File: src/rtl/lsu_pkg.sv
// Shared types and constants for the load/store unit.
// Latency: n/a (declarations only).
// Backpressure: n/a.
package lsu_pkg;

  // Access size encodings carried on req_size.
  localparam logic [1:0] SIZE_B = 2'b00;
  localparam logic [1:0] SIZE_H = 2'b01;
  localparam logic [1:0] SIZE_W = 2'b10;
  localparam logic [1:0] SIZE_X = 2'b11;

  // Byte size of the data space behind the memory's data port.
  localparam int unsigned DEFAULT_MEM_BYTES = 256;

  typedef enum logic [1:0] {
    ST_IDLE   = 2'd0,
    ST_ACCESS = 2'd1,
    ST_WRITE  = 2'd2,
    ST_RESP   = 2'd3
  } lsu_state_t;

  // Request fields captured on the accept edge.
  typedef struct packed {
    logic        we;
    logic [1:0]  size;
    logic        uns;
    logic [31:0] addr;
    logic [31:0] wdata;
  } lsu_req_t;

  // A request faults when it is out of range, misaligned for its size,
  // or uses the reserved size encoding.
  function automatic logic access_fault(input logic [1:0]  size,
                                        input logic [31:0] addr,
                                        input logic [31:0] limit);
    logic f;
    f = (addr >= limit);
    case (size)
      SIZE_B:  f = f;
      SIZE_H:  f = f | addr[0];
      SIZE_W:  f = f | (|addr[1:0]);
      default: f = 1'b1;
    endcase
    return f;
  endfunction

endpackage

File: src/rtl/lsu_lane_align.sv
// Byte/half lane extraction with sign/zero extension, and sub-word merge for stores.
// Latency: purely combinational, zero cycles.
// Backpressure: none; outputs follow inputs.
module lsu_lane_align
  import lsu_pkg::*;
(
  input  logic [31:0] word,
  input  logic [31:0] wdata,
  input  logic [1:0]  lane,
  input  logic [1:0]  size,
  input  logic        is_unsigned,
  output logic [31:0] ext_data,
  output logic [31:0] merged
);

  logic [7:0]  byte_sel;
  logic [15:0] half_sel;

  // Pick the addressed byte and halfword out of the little-endian word.
  always_comb begin
    byte_sel = word[7:0];
    case (lane)
      2'd0:    byte_sel = word[7:0];
      2'd1:    byte_sel = word[15:8];
      2'd2:    byte_sel = word[23:16];
      default: byte_sel = word[31:24];
    endcase
    half_sel = lane[1] ? word[31:16] : word[15:0];
  end

  // Widen the selected lane to 32 bits; the top bit replicates only for signed loads.
  always_comb begin
    ext_data = word;
    case (size)
      SIZE_B:  ext_data = {{24{~is_unsigned & byte_sel[7]}}, byte_sel};
      SIZE_H:  ext_data = {{16{~is_unsigned & half_sel[15]}}, half_sel};
      default: ext_data = word;
    endcase
  end

  // Replace only the addressed lane of the current word with right-aligned store data.
  always_comb begin
    merged = word;
    case (size)
      SIZE_B: begin
        case (lane)
          2'd0:    merged[7:0]   = wdata[7:0];
          2'd1:    merged[15:8]  = wdata[7:0];
          2'd2:    merged[23:16] = wdata[7:0];
          default: merged[31:24] = wdata[7:0];
        endcase
      end
      SIZE_H: begin
        if (lane[1]) merged[31:16] = wdata[15:0];
        else         merged[15:0]  = wdata[15:0];
      end
      default: merged = wdata;
    endcase
  end

endmodule

File: src/rtl/load_store_unit.sv
// Load/store initiator for the shared word memory, adding byte/half access via read-modify-write.
// Latency: response after 1 cycle (fault), 2 (load, word store) or 3 (byte/half store) from accept.
// Backpressure: one request in flight; req_ready stays low until rsp_valid is taken by rsp_ready.
module load_store_unit
  import lsu_pkg::*;
#(
  parameter int unsigned MEM_BYTES = DEFAULT_MEM_BYTES
) (
  input  logic        clk,
  input  logic        rst_n,
  input  logic        req_valid,
  output logic        req_ready,
  input  logic        req_we,
  input  logic [1:0]  req_size,
  input  logic        req_unsigned,
  input  logic [31:0] req_addr,
  input  logic [31:0] req_wdata,
  output logic        rsp_valid,
  input  logic        rsp_ready,
  output logic [31:0] rsp_rdata,
  output logic        rsp_fault,
  output logic [31:0] mem_rd_addr,
  input  logic [31:0] mem_rd_data,
  output logic        mem_we,
  output logic [31:0] mem_wr_addr,
  output logic [31:0] mem_wr_data
);

  lsu_state_t  state, state_nxt;
  lsu_req_t    req_q;
  logic [31:0] merged_q;
  logic [31:0] ext_data;
  logic [31:0] merge_data;
  logic        accept;
  logic        req_fault;
  logic        sub_store;

  assign accept    = req_valid & req_ready;
  assign req_fault = access_fault(req_size, req_addr, 32'(MEM_BYTES));
  assign sub_store = req_q.we & (req_q.size != SIZE_W);

  // The memory port is word-only, so both addresses drop the lane bits.
  assign mem_rd_addr = {req_q.addr[31:2], 2'b00};
  assign mem_wr_addr = {req_q.addr[31:2], 2'b00};

  lsu_lane_align u_align (
    .word        (mem_rd_data),
    .wdata       (req_q.wdata),
    .lane        (req_q.addr[1:0]),
    .size        (req_q.size),
    .is_unsigned (req_q.uns),
    .ext_data    (ext_data),
    .merged      (merge_data)
  );

  // State register; reset drops to IDLE at once so mem_we falls without a clock edge.
  always_ff @(posedge clk or negedge rst_n) begin
    if (!rst_n) state <= ST_IDLE;
    else        state <= state_nxt;
  end

  // Next state and state-decoded handshake/memory strobes.
  always_comb begin
    state_nxt   = state;
    req_ready   = 1'b0;
    rsp_valid   = 1'b0;
    mem_we      = 1'b0;
    mem_wr_data = '0;
    case (state)
      ST_IDLE: begin
        req_ready = 1'b1;
        if (req_valid) state_nxt = req_fault ? ST_RESP : ST_ACCESS;
      end
      ST_ACCESS: begin
        if (sub_store) begin
          state_nxt = ST_WRITE;
        end else begin
          state_nxt = ST_RESP;
          if (req_q.we) begin
            mem_we      = 1'b1;
            mem_wr_data = req_q.wdata;
          end
        end
      end
      ST_WRITE: begin
        mem_we      = 1'b1;
        mem_wr_data = merged_q;
        state_nxt   = ST_RESP;
      end
      ST_RESP: begin
        rsp_valid = 1'b1;
        if (rsp_ready) state_nxt = ST_IDLE;
      end
      default: state_nxt = ST_IDLE;
    endcase
  end

  // Request capture, load result and merged store word; response fields stay put through RESP.
  always_ff @(posedge clk or negedge rst_n) begin
    if (!rst_n) begin
      req_q     <= '0;
      rsp_rdata <= '0;
      rsp_fault <= 1'b0;
      merged_q  <= '0;
    end else begin
      if (accept) begin
        req_q     <= '{we: req_we, size: req_size, uns: req_unsigned,
                       addr: req_addr, wdata: req_wdata};
        rsp_rdata <= '0;
        rsp_fault <= req_fault;
      end
      if (state == ST_ACCESS) begin
        if (!req_q.we) rsp_rdata <= ext_data;
        else if (sub_store) merged_q <= merge_data;
      end
    end
  end

endmodule
File: config.mk
export PLATFORM = ihp-sg13g2
export DESIGN_NAME = load_store_unit
export DESIGN_NICKNAME = d
export VERILOG_FILES = /design/src/rtl/lsu_pkg.sv /design/src/rtl/lsu_lane_align.sv /design/src/rtl/load_store_unit.sv
export SDC_FILE = /design/constraint.sdc
export NUM_CORES = 1
export LEC_CHECK = 0
export ABC_AREA = 1
export ABC_CLOCK_PERIOD_IN_PS = 1410
export BUFFER_PORTS_ARGS = -buffer_cell sg13g2_buf_2
export CORE_ASPECT_RATIO = 1.2
export CORE_MARGIN = 17
export CORE_UTILIZATION = 55
export CTS_BUF_LIST = sg13g2_buf_2
export DETAILED_ROUTE_END_ITERATION = 7
export PLACE_DENSITY = 0.82
export SLEW_MARGIN = 40
export SYNTH_ARGS = -nofsm -noshare
export SYNTH_HDL_FRONTEND = slang
export SYNTH_SLANG_ARGS = --single-unit
File: constraint.sdc
create_clock -name clk -period 1.41 [get_ports clk]
set_input_delay 0.423 -clock clk [delete_from_list [all_inputs] [get_ports clk]]
set_output_delay 0.423 -clock clk [all_outputs]
set_load 0.02 [all_outputs]
# Word-level counts from Yosys, hierarchy flattened
# Cells that the tools add are included.
# W data, S select, Z words.
# word_totals
regBits	135
out_inout_bits	132
# op_classes
magnitude_cmp	1
eq_ne	11
mux	27
bitwise	7
reduce_logical	8
# op_table
operator	n
$pmux W32 S2	3
$mux W32	5
$mux W16	3
$ge A32 B9 Y1 const B	1
$mux W8	4
$pmux W8 S3	1
$eq A2 B1 Y1 const B	4
$eq A2 B2 Y1 const B	4
$logic_not A2 Y1	4
$pmux W2 S4	1
$mux W2	3
$ne A2 B2 Y1 const B	3
$mux W1	5
$and A1 B1 Y1	4
$pmux W1 S3	1
$reduce_and A3 Y1	1
$reduce_or A3 Y1	1
$or A1 B1 Y1	2
$pmux W1 S2	1
$reduce_and A2 Y1	1
$reduce_or A2 Y1	1
$not A1 Y1	1

# Longest topological paths before layout
# Gate-level depths: netlist (run 1).
# logic_depth
word_depth	6
mapped_depth	10

# Hierarchy
# From an unflattened synthesis (run 1), not the netlist that was laid out.
# hier_totals
cells_unflattened	846
area_unflattened_um2	13238.4
# by_module_without_submodules
module	instances	cells_each	area_per_inst_um2
load_store_unit	1	615	11080.5
lsu_lane_align	1	231	2157.8

# Least setup slack after synthesis (run 1)
# No wires, ideal clock.
# synth_path
kind	register to output
from	register req_q[66] (netlist bit)
to	output mem_wr_data[10]
arrival_time_ps	817
required_time_ps	987
path_slack_ps	170
stages_incl_launch_ff	7
n_path_buf	2
cell_sequence	dfrbpq_1 > buf_8 > nand2_1 > inv_1 > nand2_1 > buf_2 > o21ai_1
# synth_via
elab_chain_cells	4
# synth_rtl
element	line_no	text
from (decl)	load_store_unit.sv:30	lsu_req_t req_q;
from (signal assigned)	load_store_unit.sv:107	req_q <= '{we: req_we, size: req_size, uns: req_unsigned,
$ne A2 B2 Y1	load_store_unit.sv:40	assign sub_store = req_q.we & (req_q.size != SIZE_W);
$and A1 B1 Y1	load_store_unit.sv:40	
$mux W32	load_store_unit.sv:75	if (sub_store) begin
$pmux W32 S2	load_store_unit.sv:69	case (state)
to (decl)	load_store_unit.sv:26	output logic [31:0] mem_wr_data
# Every way passes these cells.

# Worst setup path after layout (run 1)
# layout_path
from	register req_q[67] (netlist bit)
to	output mem_wr_data[28]
# layout_via
elab_chain_cells	3
word_cells_on_any_way	4
cone_classes	3 x mux; 1 x bitwise
# layout_rtl
element	line_no
$mux W32 / $and A1 B1 Y1 (equally long branches)	load_store_unit.sv:79, load_store_unit.sv:40
$mux W32 *	load_store_unit.sv:75
$pmux W32 S2 *	load_store_unit.sv:69
# Every way passes the cells marked *; elsewhere a longest branch is shown, timed or not.

==> metrics.md, run 1 <==
| Metric | Value |
|---|---|
| TritonRoute pass-1 iters | 4 |
| Final worst setup slack | -0.333 ns |
| I/O pin count | 236 |
| Via density | 5.89 |
| Sw power | 6.05 mW |
| Sequential fraction of design power | 47.8% |
| Seq cells post-synth | 135 |
| Post-DP Area | 15,600 µm² |
| TritonCTS clock tree | built |
| RSZ-0062 raised after global routing | yes |
| Total grt overflow | 0 |
| Mean Syn Cell Area | 14.6 µm² |
| Clock Sinks | 135 |
| Pwr per Cell Area | 1050 nW/µm² |
| Clk Latency, worst-skew pair | 0.42 ns |
| Largest delay share family, worst path | buffers and inverters |
| Area of the multi-input gates | 5400 µm² |
| Top cell type by total area after synthesis | dfrbpq_1 |
| Worst-Margin Slew | 0.237 ns |
| Fin area | 16,500 µm² |
| Die area | 36,400 µm² |
| Core region area | 23,700 µm² |
| Worst setup SP type | flip-flop |
| Area growth syn-to-layout | 21.8% |
| Gp weighted congestion | 0.618 |
| Max_cap viols | 0 |
| Clock Power Share | 9.5% |
| Final Cycle Share | 124% |
| Sequence of cells on the critical path | inv_2, nor3_2, buf_2, buf_2, nand3_1, o21ai_1, buf_2 |
| Yosys top cell area share | 48.9% |
| Comb power frac | 42.8% |
| Crit. End Element | output port |
| Final Critical Period | 1.74 ns |
| Critical path class | reg -> out |
| Ant. Diodes | 0 |
| Total power | 17.2 mW |
| HPWL Detailed | 27,700 µm |
| Leak pwr | 559 nW |
| Starting Density | 57.0% |
| Bufs on Longest Clock Path | 3 |
| Failing checks | fanout limit, setup timing |
| Std-Cell Rows | 44 |
| Pins over their fanout limit | 1 |
| Bufs and invs on worst path | 4 |
| F_max | 0.574 GHz |
| DRT Wirelength | 34,400 µm |
| Hold_buf cts | 0 |
| Finished Layout Cells | 1,226 |
| Post-DRT Antenna Nets | 0 |
| Port Buffers | 231 |
| Hold WC Path Type | in -> reg |
| Die H | 206 µm |
| Relative slew slack | 90.6% |
| Vias in the first global route | 7,247 |
| DRC | 0 |
| Largest net degree at the start of global routing | 17 |
| Inst Count DP | 1,158 |
| Total CTS buffers | 49 |
| Max H-tree Level | 5 |
| First-pass GRT wire length | 51,200 µm |
| Clock skew | 0.0222 ns |
| Clk Tree Root Cell | buf_2 |
| Post-synthesis sequential area ratio | 48.9% |
| Synth area leaders | dfrbpq_1 49%, nand2_1 8.5%, a21oi_1 7.7% |
| Internal power | 11.2 mW |
| Cells after Synth | 927 |
| Total GRT Usage | 12.4% |
| # Taps | 0 |
| Slew Limit Fails | 0 |
| Peak VDD IR | 24.9 mV |
| Routed len/inst | 28.1 µm |
| Crit-path max FO | 3 |
| Die Wd | 177 µm |
| Layout Nets | 1,325 |
| Initial antenna violation count | 0 |
| Final count of hold timing violations | 0 |
| Final core utilization | 69.4% |
| Mapped Area | 13,500 µm² |
| Drt first-iter violations | 510 |
| Share of cells above drive strength 1 | 30.5% |
| Post-synthesis cell type count | 25 |
| Clk pin slew, worst setup/hold paths | 0.07 ns |
| Crit path required time | 0.99 ns |
| Slowest library cell on the worst path | dfrbpq_1 |
| Storage cell area | 6620 µm² |
| Synthesis Warnings | 1 |
| Filler cell count | 1,172 |
| Sw Share | 35.2% |
| Final setup viols | 33 |
| Vias | 7,222 |
| Worst EP arrival | 1.32 ns |
| Max stage delay on crit path | 0.21 ns |
| Status | complete, but fails checks |
| Most used cell, CP | buf_2 |
==> power groups by stage <==
stage / combinational, mW / clock, mW / sequential, mW
after CTS: 7.12 / 1.64 / 8.21
final: 7.36 / 1.63 / 8.21
after floorplan: 4.50 / 0 / 8.21
after detailed placement: 6.87 / 0 / 8.26
after global placement: 6.75 / 0 / 8.24
after global routing: 7.94 / 1.83 / 8.34
==> cells in the mapped netlist, drive strengths merged <==
| master | instances |
|---|---|
| a21oi | 124 |
| a22oi | 16 |
| and2 | 1 |
| buf | 115 |
| dfrbpq | 135 |
| inv | 88 |
| mux2 | 42 |
| nand2 | 168 |
| nand2b | 9 |
| nand3 | 39 |
| nor2 | 100 |
| nor2b | 5 |
| nor3 | 12 |
| o21ai | 72 |
| tielo | 1 |
==> final timing paths <==
kind | start | endpoint | slack [ns] | cells past startpoint
min in group asynchronous | rst_n | rsp_rdata[25] | 0.35 | 2
setup / recovery | req_q[67] | mem_wr_data[28] | -0.33 | 7
setup reg to reg | req_q[67] | merged_q[13] | 0.08 | 10
max in group asynchronous | rst_n | mem_rd_addr[31] | 0.53 | 4
hold reg to reg | rsp_rdata[13] | rsp_rdata[13] | 0.30 | 2
hold / removal | req_wdata[24] | req_q[24] | 0.18 | 3
==> metrics by stage <==
step	setup TNS, ns	hold WS, ns	worst slack, ns
global placement	0	0.282	0.0609
floorplan	0	0.266	0.170
detailed placement	0	0.285	0.0106
finish	-9.23	0.183	-0.333
global route	-13.49	0.104	-0.451
CTS	-9.37	0.147	-0.318
==> sequential cells by signal, summed over array words and instances (netlist names) <==
register and cells:
req_q 38, mem_rd_addr 30, rsp_rdata 32, rsp_fault 1, merged_q 32, state 2
==> layout by cell type, fill, tap and decap left out, types with 16 or more instances in the layout <==
cell,n
a21oi_1,114
nand2_1,152
mux2_1,42
o21ai_1,72
buf_1,75
inv_1,86
buf_2,301
buf_8,19
nand3_1,39
a22oi_1,16
nor2_1,93
nand2_2,16
dfrbpq_1,133
==> logic make-up after synthesis <==
| logic type | count (synthesis) | synth area share, % |
|---|---|---|
| DFF | 135 | 48.9 |
| other | 1 | 0.0537 |
| and+or+nand+nor | 334 | 19.3 |
| buffers and inverters | 203 | 11.2 |
| AOI/OAI and AO/OA | 212 | 14.8 |
| muxes | 42 | 5.64 |
==> worst min-delay path: stages <==
cell and delay [ns]:
buf_2 0.06, nor2_1 0.06, a21oi_1 0.03
==> metal layers <==
layer,up-vias,global-route usage [%],wire (µm)
Metal1,3648,-,-
Metal2,3230,31.0,16700
Metal3,337,19.5,15500
Metal4,7,0.418,2210
Metal5,-,0,27
==> area by class of cell <==
| class | instances | share of cell area [%] |
|---|---|---|
| sequential | 135 | 40.2 |
| multi-input combinational | 588 | 32.8 |
| timing repair buffer | 355 | 20.7 |
| inverter | 88 | 3.14 |
| clock buffer | 49 | 2.70 |
| clock inverter | 7 | 0.232 |
| tie | 4 | 0.176 |
==> timing repair <==
item / 4_1_cts / 5_1_grt
pin swaps: 4 / 8
setup buffers: 9 / 5
setup endpoints to repair: 34 / 70
resized for setup: 39 / 22
Power figures use the tool's default switching activity.
==> inputs of run 2 (changes only) <==
Settings changed: ABC_AREA 1 to not set, PLACE_DENSITY 0.82 to 0.83.
==> metrics.md, run 2 <==
| Metric | Value |
|---|---|
| Worst reg2reg startpoint | req_q[66] |
| Share of cells above drive strength 1 | 32.5% (+2.0 points) |
| Biggest regs | req_q (38), merged_q (32), rsp_rdata (32) |
| Worst-Margin Slew | 0.337 ns (+0.100 ns) |
| Max H-tree Level | 5 (unchanged) |
| Critical path depth | 7 (unchanged) |
| Inst Count DP | 989 (-15%) |
| Pins over their fanout limit | 1 (unchanged) |
| Leak pwr | 580 nW (+3.8%) |
| Area growth syn-to-layout | 21.5% |
| Synthesis Warnings | 1 (unchanged) |
| Critical path class | reg -> out |
| Top cell type by total area after synthesis | dfrbpq_1 |
| Sw Share | 32.5% (-2.6 points) |
| Sequential fraction of design power | 50.5% (+2.7 points) |
| TritonCTS clock tree | built |
| Most flops, register | req_q |
| TritonRoute pass-1 iters | 4 (unchanged) |
| Largest delay share family, worst path | buffers and inverters |
| Relative slew slack | 86.6% (-4.0 points) |
| Status | complete, but fails checks |
| Comb power frac | 39.9% (-2.9 points) |
| HPWL Detailed | 26,200 µm (-5.4%) |
| Die H | 205 µm (-0.33%) |
| Post-synthesis cell type count | 31 (+24%) |
| Via density | 6.34 (+7.7%) |
| Die area | 36,200 µm² (-0.64%) |
| R2R setup slack | 0.11 ns (+0.03 ns) |
| # Taps | 0 (unchanged) |
| Worst Setup SP | req_q[66] |
| Final count of hold timing violations | 0 (unchanged) |
| Yosys top cell area share | 49.3% (+0.39 points) |
| Clock Sinks | 135 (unchanged) |
| F_max | 0.554 GHz (-3.5%) |
| Most used DFF post-synth | dfrbpq_1 |
| Hold WC Path Type | in -> reg |
| Post-synthesis sequential area ratio | 49.3% (+0.39 points) |
| Routed len/inst | 31.2 µm (+11%) |
| Crit path required time | 0.99 ns (about the same) |
| Std-Cell Rows | 44 (unchanged) |
| Most used cell, CP | buf_8 |
| Max stage delay on crit path | 0.21 ns (about the same) |
| Crit-path max FO | 7 (+4) |
| Die Wd | 177 µm (-0.31%) |
| Crit. End Element | output port |
| Worst Setup EP | mem_wr_data[30] |
| Clk Tree Root Cell | buf_2 |
| Commonest non-fill, non-tap cell in the layout | buf_2 |
| Post-DP Area | 15,500 µm² (-0.76%) |
| Commonest cells post-synth | 135 x dfrbpq_1, 115 x mux2_1, 89 x buf_1, 82 x a22oi_1, 54 x inv_1 |
| Core region area | 23,600 µm² (-0.34%) |
| Cells after Synth | 762 (-18%) |
| Vias in the first global route | 6,720 (-7.3%) |
| Mapped Area | 13,400 µm² (-0.78%) |
| Slowest library cell on the worst path | dfrbpq_2 |
| Reg2Reg Capture Point | rsp_rdata[6] |
| I/O pin count | 236 (unchanged) |
| Final worst setup slack | -0.396 ns (-0.0629 ns) |
| Clk Latency, worst-skew pair | 0.43 ns (about the same) |
| Clock skew | 0.0249 ns (+0.00275 ns) |
| Max FFs per register | 38 (unchanged) |
| Bufs and invs on worst path | 4 (unchanged) |
| Max_cap viols | 0 (unchanged) |
| Total grt overflow | 0 (unchanged) |
| Fin area | 16,300 µm² (-1.0%) |
| Final Critical Period | 1.81 ns (+0.0629 ns) |
| Pwr per Cell Area | 1050 nW/µm² (+0.27%) |
| Vias | 6,687 (-7.4%) |
| Peak VDD IR | 11.7 mV (-53%) |
| Hold Slack | 0.163 ns (-0.0204 ns) |
| RSZ-0062 raised after global routing | yes |
| Total CTS buffers | 49 (unchanged) |
| Sw power | 5.55 mW (-8.2%) |
| Most numerous cell in the Yosys netlist | dfrbpq_1 |
| Layout Nets | 1,153 (-13%) |
| Final TNS setup | -11.29 ns (-2.07 ns) |
| Largest net degree at the start of global routing | 17 (unchanged) |
| Drt first-iter violations | 545 (+6.9%) |
| DRT Wirelength | 32,900 µm (-4.5%) |
| Internal power | 11.5 mW (+3.3%) |
| Gp weighted congestion | 0.591 (-4.3%) |
| Synth area leaders | dfrbpq_1 49%, mux2_1 16%, a22oi_1 6.6% |
| Total power | 17.1 mW (-0.74%) |
| Post-DRT Antenna Nets | 0 (unchanged) |
| Finished Layout Cells | 1,054 (-14%) |
| Failing checks | fanout limit, setup timing |
| Total GRT Usage | 11.9% (-0.48 points) |
| Ant. Diodes | 0 (unchanged) |
| Hold_buf cts | 0 (unchanged) |
| Clk pin slew, worst setup/hold paths | 0.05 ns (-0.02 ns) |
| DRC | 0 (unchanged) |
| Worst setup SP type | flip-flop |
| Commonest non-fill, non-tap cells in the layout | 293 x buf_2, 132 x dfrbpq_1, 115 x mux2_1 |
| Final setup viols | 33 (unchanged) |
| Starting Density | 56.7% (-0.25 points) |
| Clock Power Share | 9.6% (about the same) |
| First-pass GRT wire length | 48,200 µm (-5.8%) |
| Slew Limit Fails | 0 (unchanged) |
| Initial antenna violation count | 0 (unchanged) |
| Filler cell count | 1,090 (-7.0%) |
| Port Buffers | 231 (unchanged) |
| Mean Syn Cell Area | 17.6 µm² (+21%) |
| Worst EP arrival | 1.38 ns (+0.06 ns) |
| Seq cells post-synth | 135 (unchanged) |
| Bufs on Longest Clock Path | 3 (unchanged) |
| R2R depth | 7 (-3) |
| Sequence of cells on the critical path | nand2b_1, nor3_2, buf_8, buf_8, a22oi_1, inv_1, buf_8 |
| Final Cycle Share | 128% (+4.5 points) |
run 2: cell count changes in the layout (fill, tap and decap cells not counted), moves of 9 or more:
| cell | previous run | this run |
|---|---|---|
| mux2_1 | 42 | 115 |
| nor2_1 | 93 | 4 |
| a22oi_1 | 16 | 82 |
| a221oi_1 | 0 | 16 |
| nand3_1 | 39 | 8 |
| a21oi_1 | 114 | 26 |
| inv_1 | 86 | 61 |
| buf_1 | 75 | 87 |
| nand2_1 | 152 | 53 |
| and2_1 | 1 | 10 |
| a21oi_2 | 10 | 0 |
| and3_1 | 0 | 9 |
| o21ai_1 | 72 | 42 |
run 2: how the worst min path moves through the flow:
| stage | from | endpoint | slack [ns] | depth (start not counted) |
|---|---|---|---|---|
| floorplan | merged_q[16] | merged_q[16] | 0.26 | 2 |
| global placement | rsp_fault | rsp_fault | 0.27 | 2 |
| detailed placement | merged_q[23] | merged_q[23] | 0.28 | 2 |
| CTS | rsp_ready | state[0] | 0.15 | 2 |
| global route | rsp_ready | state[0] | 0.10 | 2 |
| finish | rsp_ready | state[0] | 0.16 | 2 |
run 2: power by group through the flow:
stage | Clock, mW | Combinational [mW] | Sequential (mW)
after CTS | 1.64 | 6.63 | 8.61
after global placement | 0 | 6.36 | 8.65
final | 1.64 | 6.82 | 8.62
after floorplan | 0 | 4.42 | 8.48
after detailed placement | 0 | 6.48 | 8.68
after global routing | 1.83 | 7.31 | 8.77
run 2: cells by family after synthesis:
| group | share of synthesized area (%) |
|---|---|
| buf+inv | 10.2 |
| flops | 49.3 |
| simple gates | 11.5 |
| compound gates | 13.0 |
| other cells | 0.0541 |
| mux | 15.9 |
run 2: worst reg2reg max path, stage by stage (launching register included):
cell	delay, ns
dfrbpq_2	0.21
buf_1	0.17
buf_1	0.20
buf_1	0.19
nor2b_1	0.06
mux2_1	0.12
a221oi_1	0.15
a22oi_1	0.07
run 2: final cells by class:
type / count / area [µm²] / share of cell area [%]
timing repair buffer: 357 / 3430 / 21.1
clock inverter: 7 / 38.1 / 0.234
multi-input combinational: 448 / 5440 / 33.4
sequential: 135 / 6620 / 40.6
clock buffer: 49 / 445 / 2.73
tie: 4 / 29.0 / 0.178
inverter: 54 / 294 / 1.80
run 2: metal layers:
layer / vias up / part of all wire, % / track usage [%] / wire length (µm)
Metal1: 3300 / - / - / -
Metal3: 266 / 43 / 18.1 / 14000
Metal5: - / 0 / 0 / 0
Metal4: 0 / 6.8 / 0.717 / 2240
Metal2: 3121 / 51 / 30.3 / 16700
run 2: timing repair:
item                                    CTS  global route
pin swaps                                 6             3
setup buffers                             3             7
endpoints found under the setup margin   33            43
gates resized for setup                  18            13
run 2: per-stage QoR:
step | utilization, % | setup slack, ns
detailed placement | 65.5 | 0.0254
global placement | 65.5 | 0.0727
CTS | 68.3 | -0.366
finish | 68.9 | -0.396
global route | 68.9 | -0.514
floorplan | - | 0.175
==> inputs of run 3 (changes only) <==
Settings changed: CTS_BUF_LIST sg13g2_buf_2 to not set.
==> metrics.md, run 3 (synthesized netlist as in run 2, its figures left out) <==
| Metric | Value |
|---|---|
| Status | complete, but fails checks |
| Failing checks | fanout limit, setup timing |
| Clk pin slew, worst setup/hold paths | 0.02 ns (-0.03 ns) |
| Wl on Metal2 | 18,100 µm (+8.4%) |
| Worst EP arrival | 1.31 ns (-0.07 ns) |
| Std-Cell Rows | 44 (unchanged) |
| Final setup viols | 33 (unchanged) |
| Vias in the first global route | 6,779 (+0.88%) |
| Bufs on Longest Clock Path | 3 (unchanged) |
| Die area | 36,200 µm² (unchanged) |
| Drt first-iter violations | 534 (-2.0%) |
| Clock skew | 0.00873 ns (-0.0162 ns) |
| TritonCTS clock tree | built |
| Core region area | 23,600 µm² (unchanged) |
| Total CTS buffers | 49 (unchanged) |
| Die H | 205 µm (unchanged) |
| Slew Limit Fails | 0 (unchanged) |
| Clock Sinks | 135 (unchanged) |
| Metal3 WL post-DR | 14,200 µm (+1.3%) |
| Final Critical Period | 1.73 ns (-0.0743 ns) |
| DRT Wirelength | 35,000 µm (+6.3%) |
| Final worst setup slack | -0.322 ns (+0.0743 ns) |
| Pwr per Cell Area | 1170 nW/µm² (+12%) |
| Max_cap viols | 0 (unchanged) |
| I/O pin count | 236 (unchanged) |
| Post-DRT Antenna Nets | 0 (unchanged) |
| Biggest regs | req_q (38), merged_q (32), rsp_rdata (32) |
| Routed len/inst | 33.4 µm (+6.9%) |
| Hold WC Path Type | in -> reg |
| Vias | 6,773 (+1.3%) |
| Pins over their fanout limit | 1 (unchanged) |
| Crit path required time | 0.99 ns (about the same) |
| Starting Density | 56.7% (unchanged) |
| Ant. Diodes | 0 (unchanged) |
| Via density | 6.46 (+1.9%) |
| Routed wl Metal4 | 2730 µm (+22%) |
| Final core utilization | 73.8% (+4.8 points) |
| Worst-Margin Slew | 0.339 ns (+0.00269 ns) |
| Final count of hold timing violations | 0 (unchanged) |
| Leak pwr | 557 nW (-4.0%) |
| DRC | 0 (unchanged) |
| Share of cells above drive strength 1 | 32.8% (+0.28 points) |
| TritonRoute pass-1 iters | 5 (+1) |
| Gp weighted congestion | 0.591 (unchanged) |
| Largest net degree at the start of global routing | 17 (unchanged) |
| Final Cycle Share | 123% (-5.3 points) |
| F_max | 0.577 GHz (+4.3%) |
| Total power | 20.5 mW (+20%) |
| RSZ-0062 raised after global routing | yes |
| Total GRT Usage | 12.6% (+0.69 points) |
| Max FFs per register | 38 (unchanged) |
| Crit-path max FO | 7 (unchanged) |
| Die Wd | 177 µm (unchanged) |
| Commonest non-fill, non-tap cell in the layout | buf_2 |
| First-pass GRT wire length | 50,700 µm (+5.3%) |
| Post-DP Area | 15,500 µm² (unchanged) |
| Layout Nets | 1,147 (-0.52%) |
| Dpl ws | 0.0254 ns (unchanged) |
| Commonest non-fill, non-tap cells in the layout | 237 x buf_2, 132 x dfrbpq_1, 115 x mux2_1 |
| Critical path class | reg -> out |
| Clk Tree Root Cell | buf_8 |
| Relative slew slack | 86.5% (-0.11 points) |
| Worst setup SP type | flip-flop |
| HPWL Detailed | 26,200 µm (unchanged) |
| Crit. End Element | output port |
| # Taps | 0 (unchanged) |
| Peak VDD IR | 15.9 mV (+37%) |
| Clk Latency, worst-skew pair | 0.37 ns (-0.06 ns) |
| Hold Slack | 0.214 ns (+0.0518 ns) |
| Initial antenna violation count | 0 (unchanged) |
| Max H-tree Level | 5 (unchanged) |
| Total grt overflow | 0 (unchanged) |
| Most flops, register | req_q |
| Port Buffers | 231 (unchanged) |
| Area growth syn-to-layout | 30.1% |
| Fin area | 17,400 µm² (+7.0%) |
-- run 3: changes by cell type in the layout (fill, tap and decap cells not counted) --
cell	previous run	this run
buf_16	0	17
nor3_2	5	3
inv_2	0	2
buf_8	23	63
buf_2	293	237
nor3_1	14	16
buf_1	87	80
inv_1	61	59
-- run 3: cell type report --
type / instances / area (µm²)
Fill cell: 963 / 6190
Clock inverter: 7 / 38.1
Multi-Input combinational cell: 448 / 5420
Timing Repair Buffer: 351 / 3530
Clock buffer: 49 / 1500
Sequential cell: 135 / 6620
Inverter: 54 / 298
Tie cell: 4 / 29.0
-- run 3: routing by layer --
metal / track usage, % / up-vias / part of all wire, %
Metal4: 0.754 / 2 / 7.8
Metal5: 0 / - / 0.029
Metal2: 33.2 / 3143 / 52
Metal1: - / 3305 / -
Metal3: 18.3 / 323 / 41
-- run 3: through the flow --
stage | TNS, ns | instances
6_report | -8.92 | 1048
5_1_grt | -11.31 | 1048
4_1_cts | -8.58 | 1048
3_5_place_dp | 0 | 989
3_3_place_gp | 0 | 989
2_1_floorplan | 0 | 765
-- run 3: power by group --
group / internal, mW / switching, mW
clock: 3.37 / 1.42
sequential: 7.67 / 1.03
combinational: 3.27 / 3.70
-- run 3: worst max-delay path: stages, from the launching register on --
cell and delay (ns):
dfrbpq_2 0.20, nand2b_1 0.09, nor3_2 0.16, buf_8 0.14
buf_16 0.08, a22oi_1 0.08, inv_1 0.09, buf_8 0.09
-- run 3: what timing repair did --
action                     CTS  global route
setup endpoints to repair   33            37
hold endpoints to repair     0             0
hold buffers                 0             0
resized for setup           26            16
pin swaps                   15             2
setup buffers                3             1
-- run 3: final timing paths --
check | from | endpoint | slack (ns) | cells past startpoint
max in group asynchronous | rst_n | merged_q[0] | 0.66 | 3
min reg2reg | merged_q[23] | merged_q[23] | 0.29 | 2
max | req_q[66] | mem_wr_data[30] | -0.32 | 7
min | rsp_ready | state[0] | 0.21 | 2
min in group asynchronous | rst_n | mem_rd_addr[21] | 0.36 | 1
max reg2reg | req_q[66] | rsp_rdata[6] | 0.12 | 7
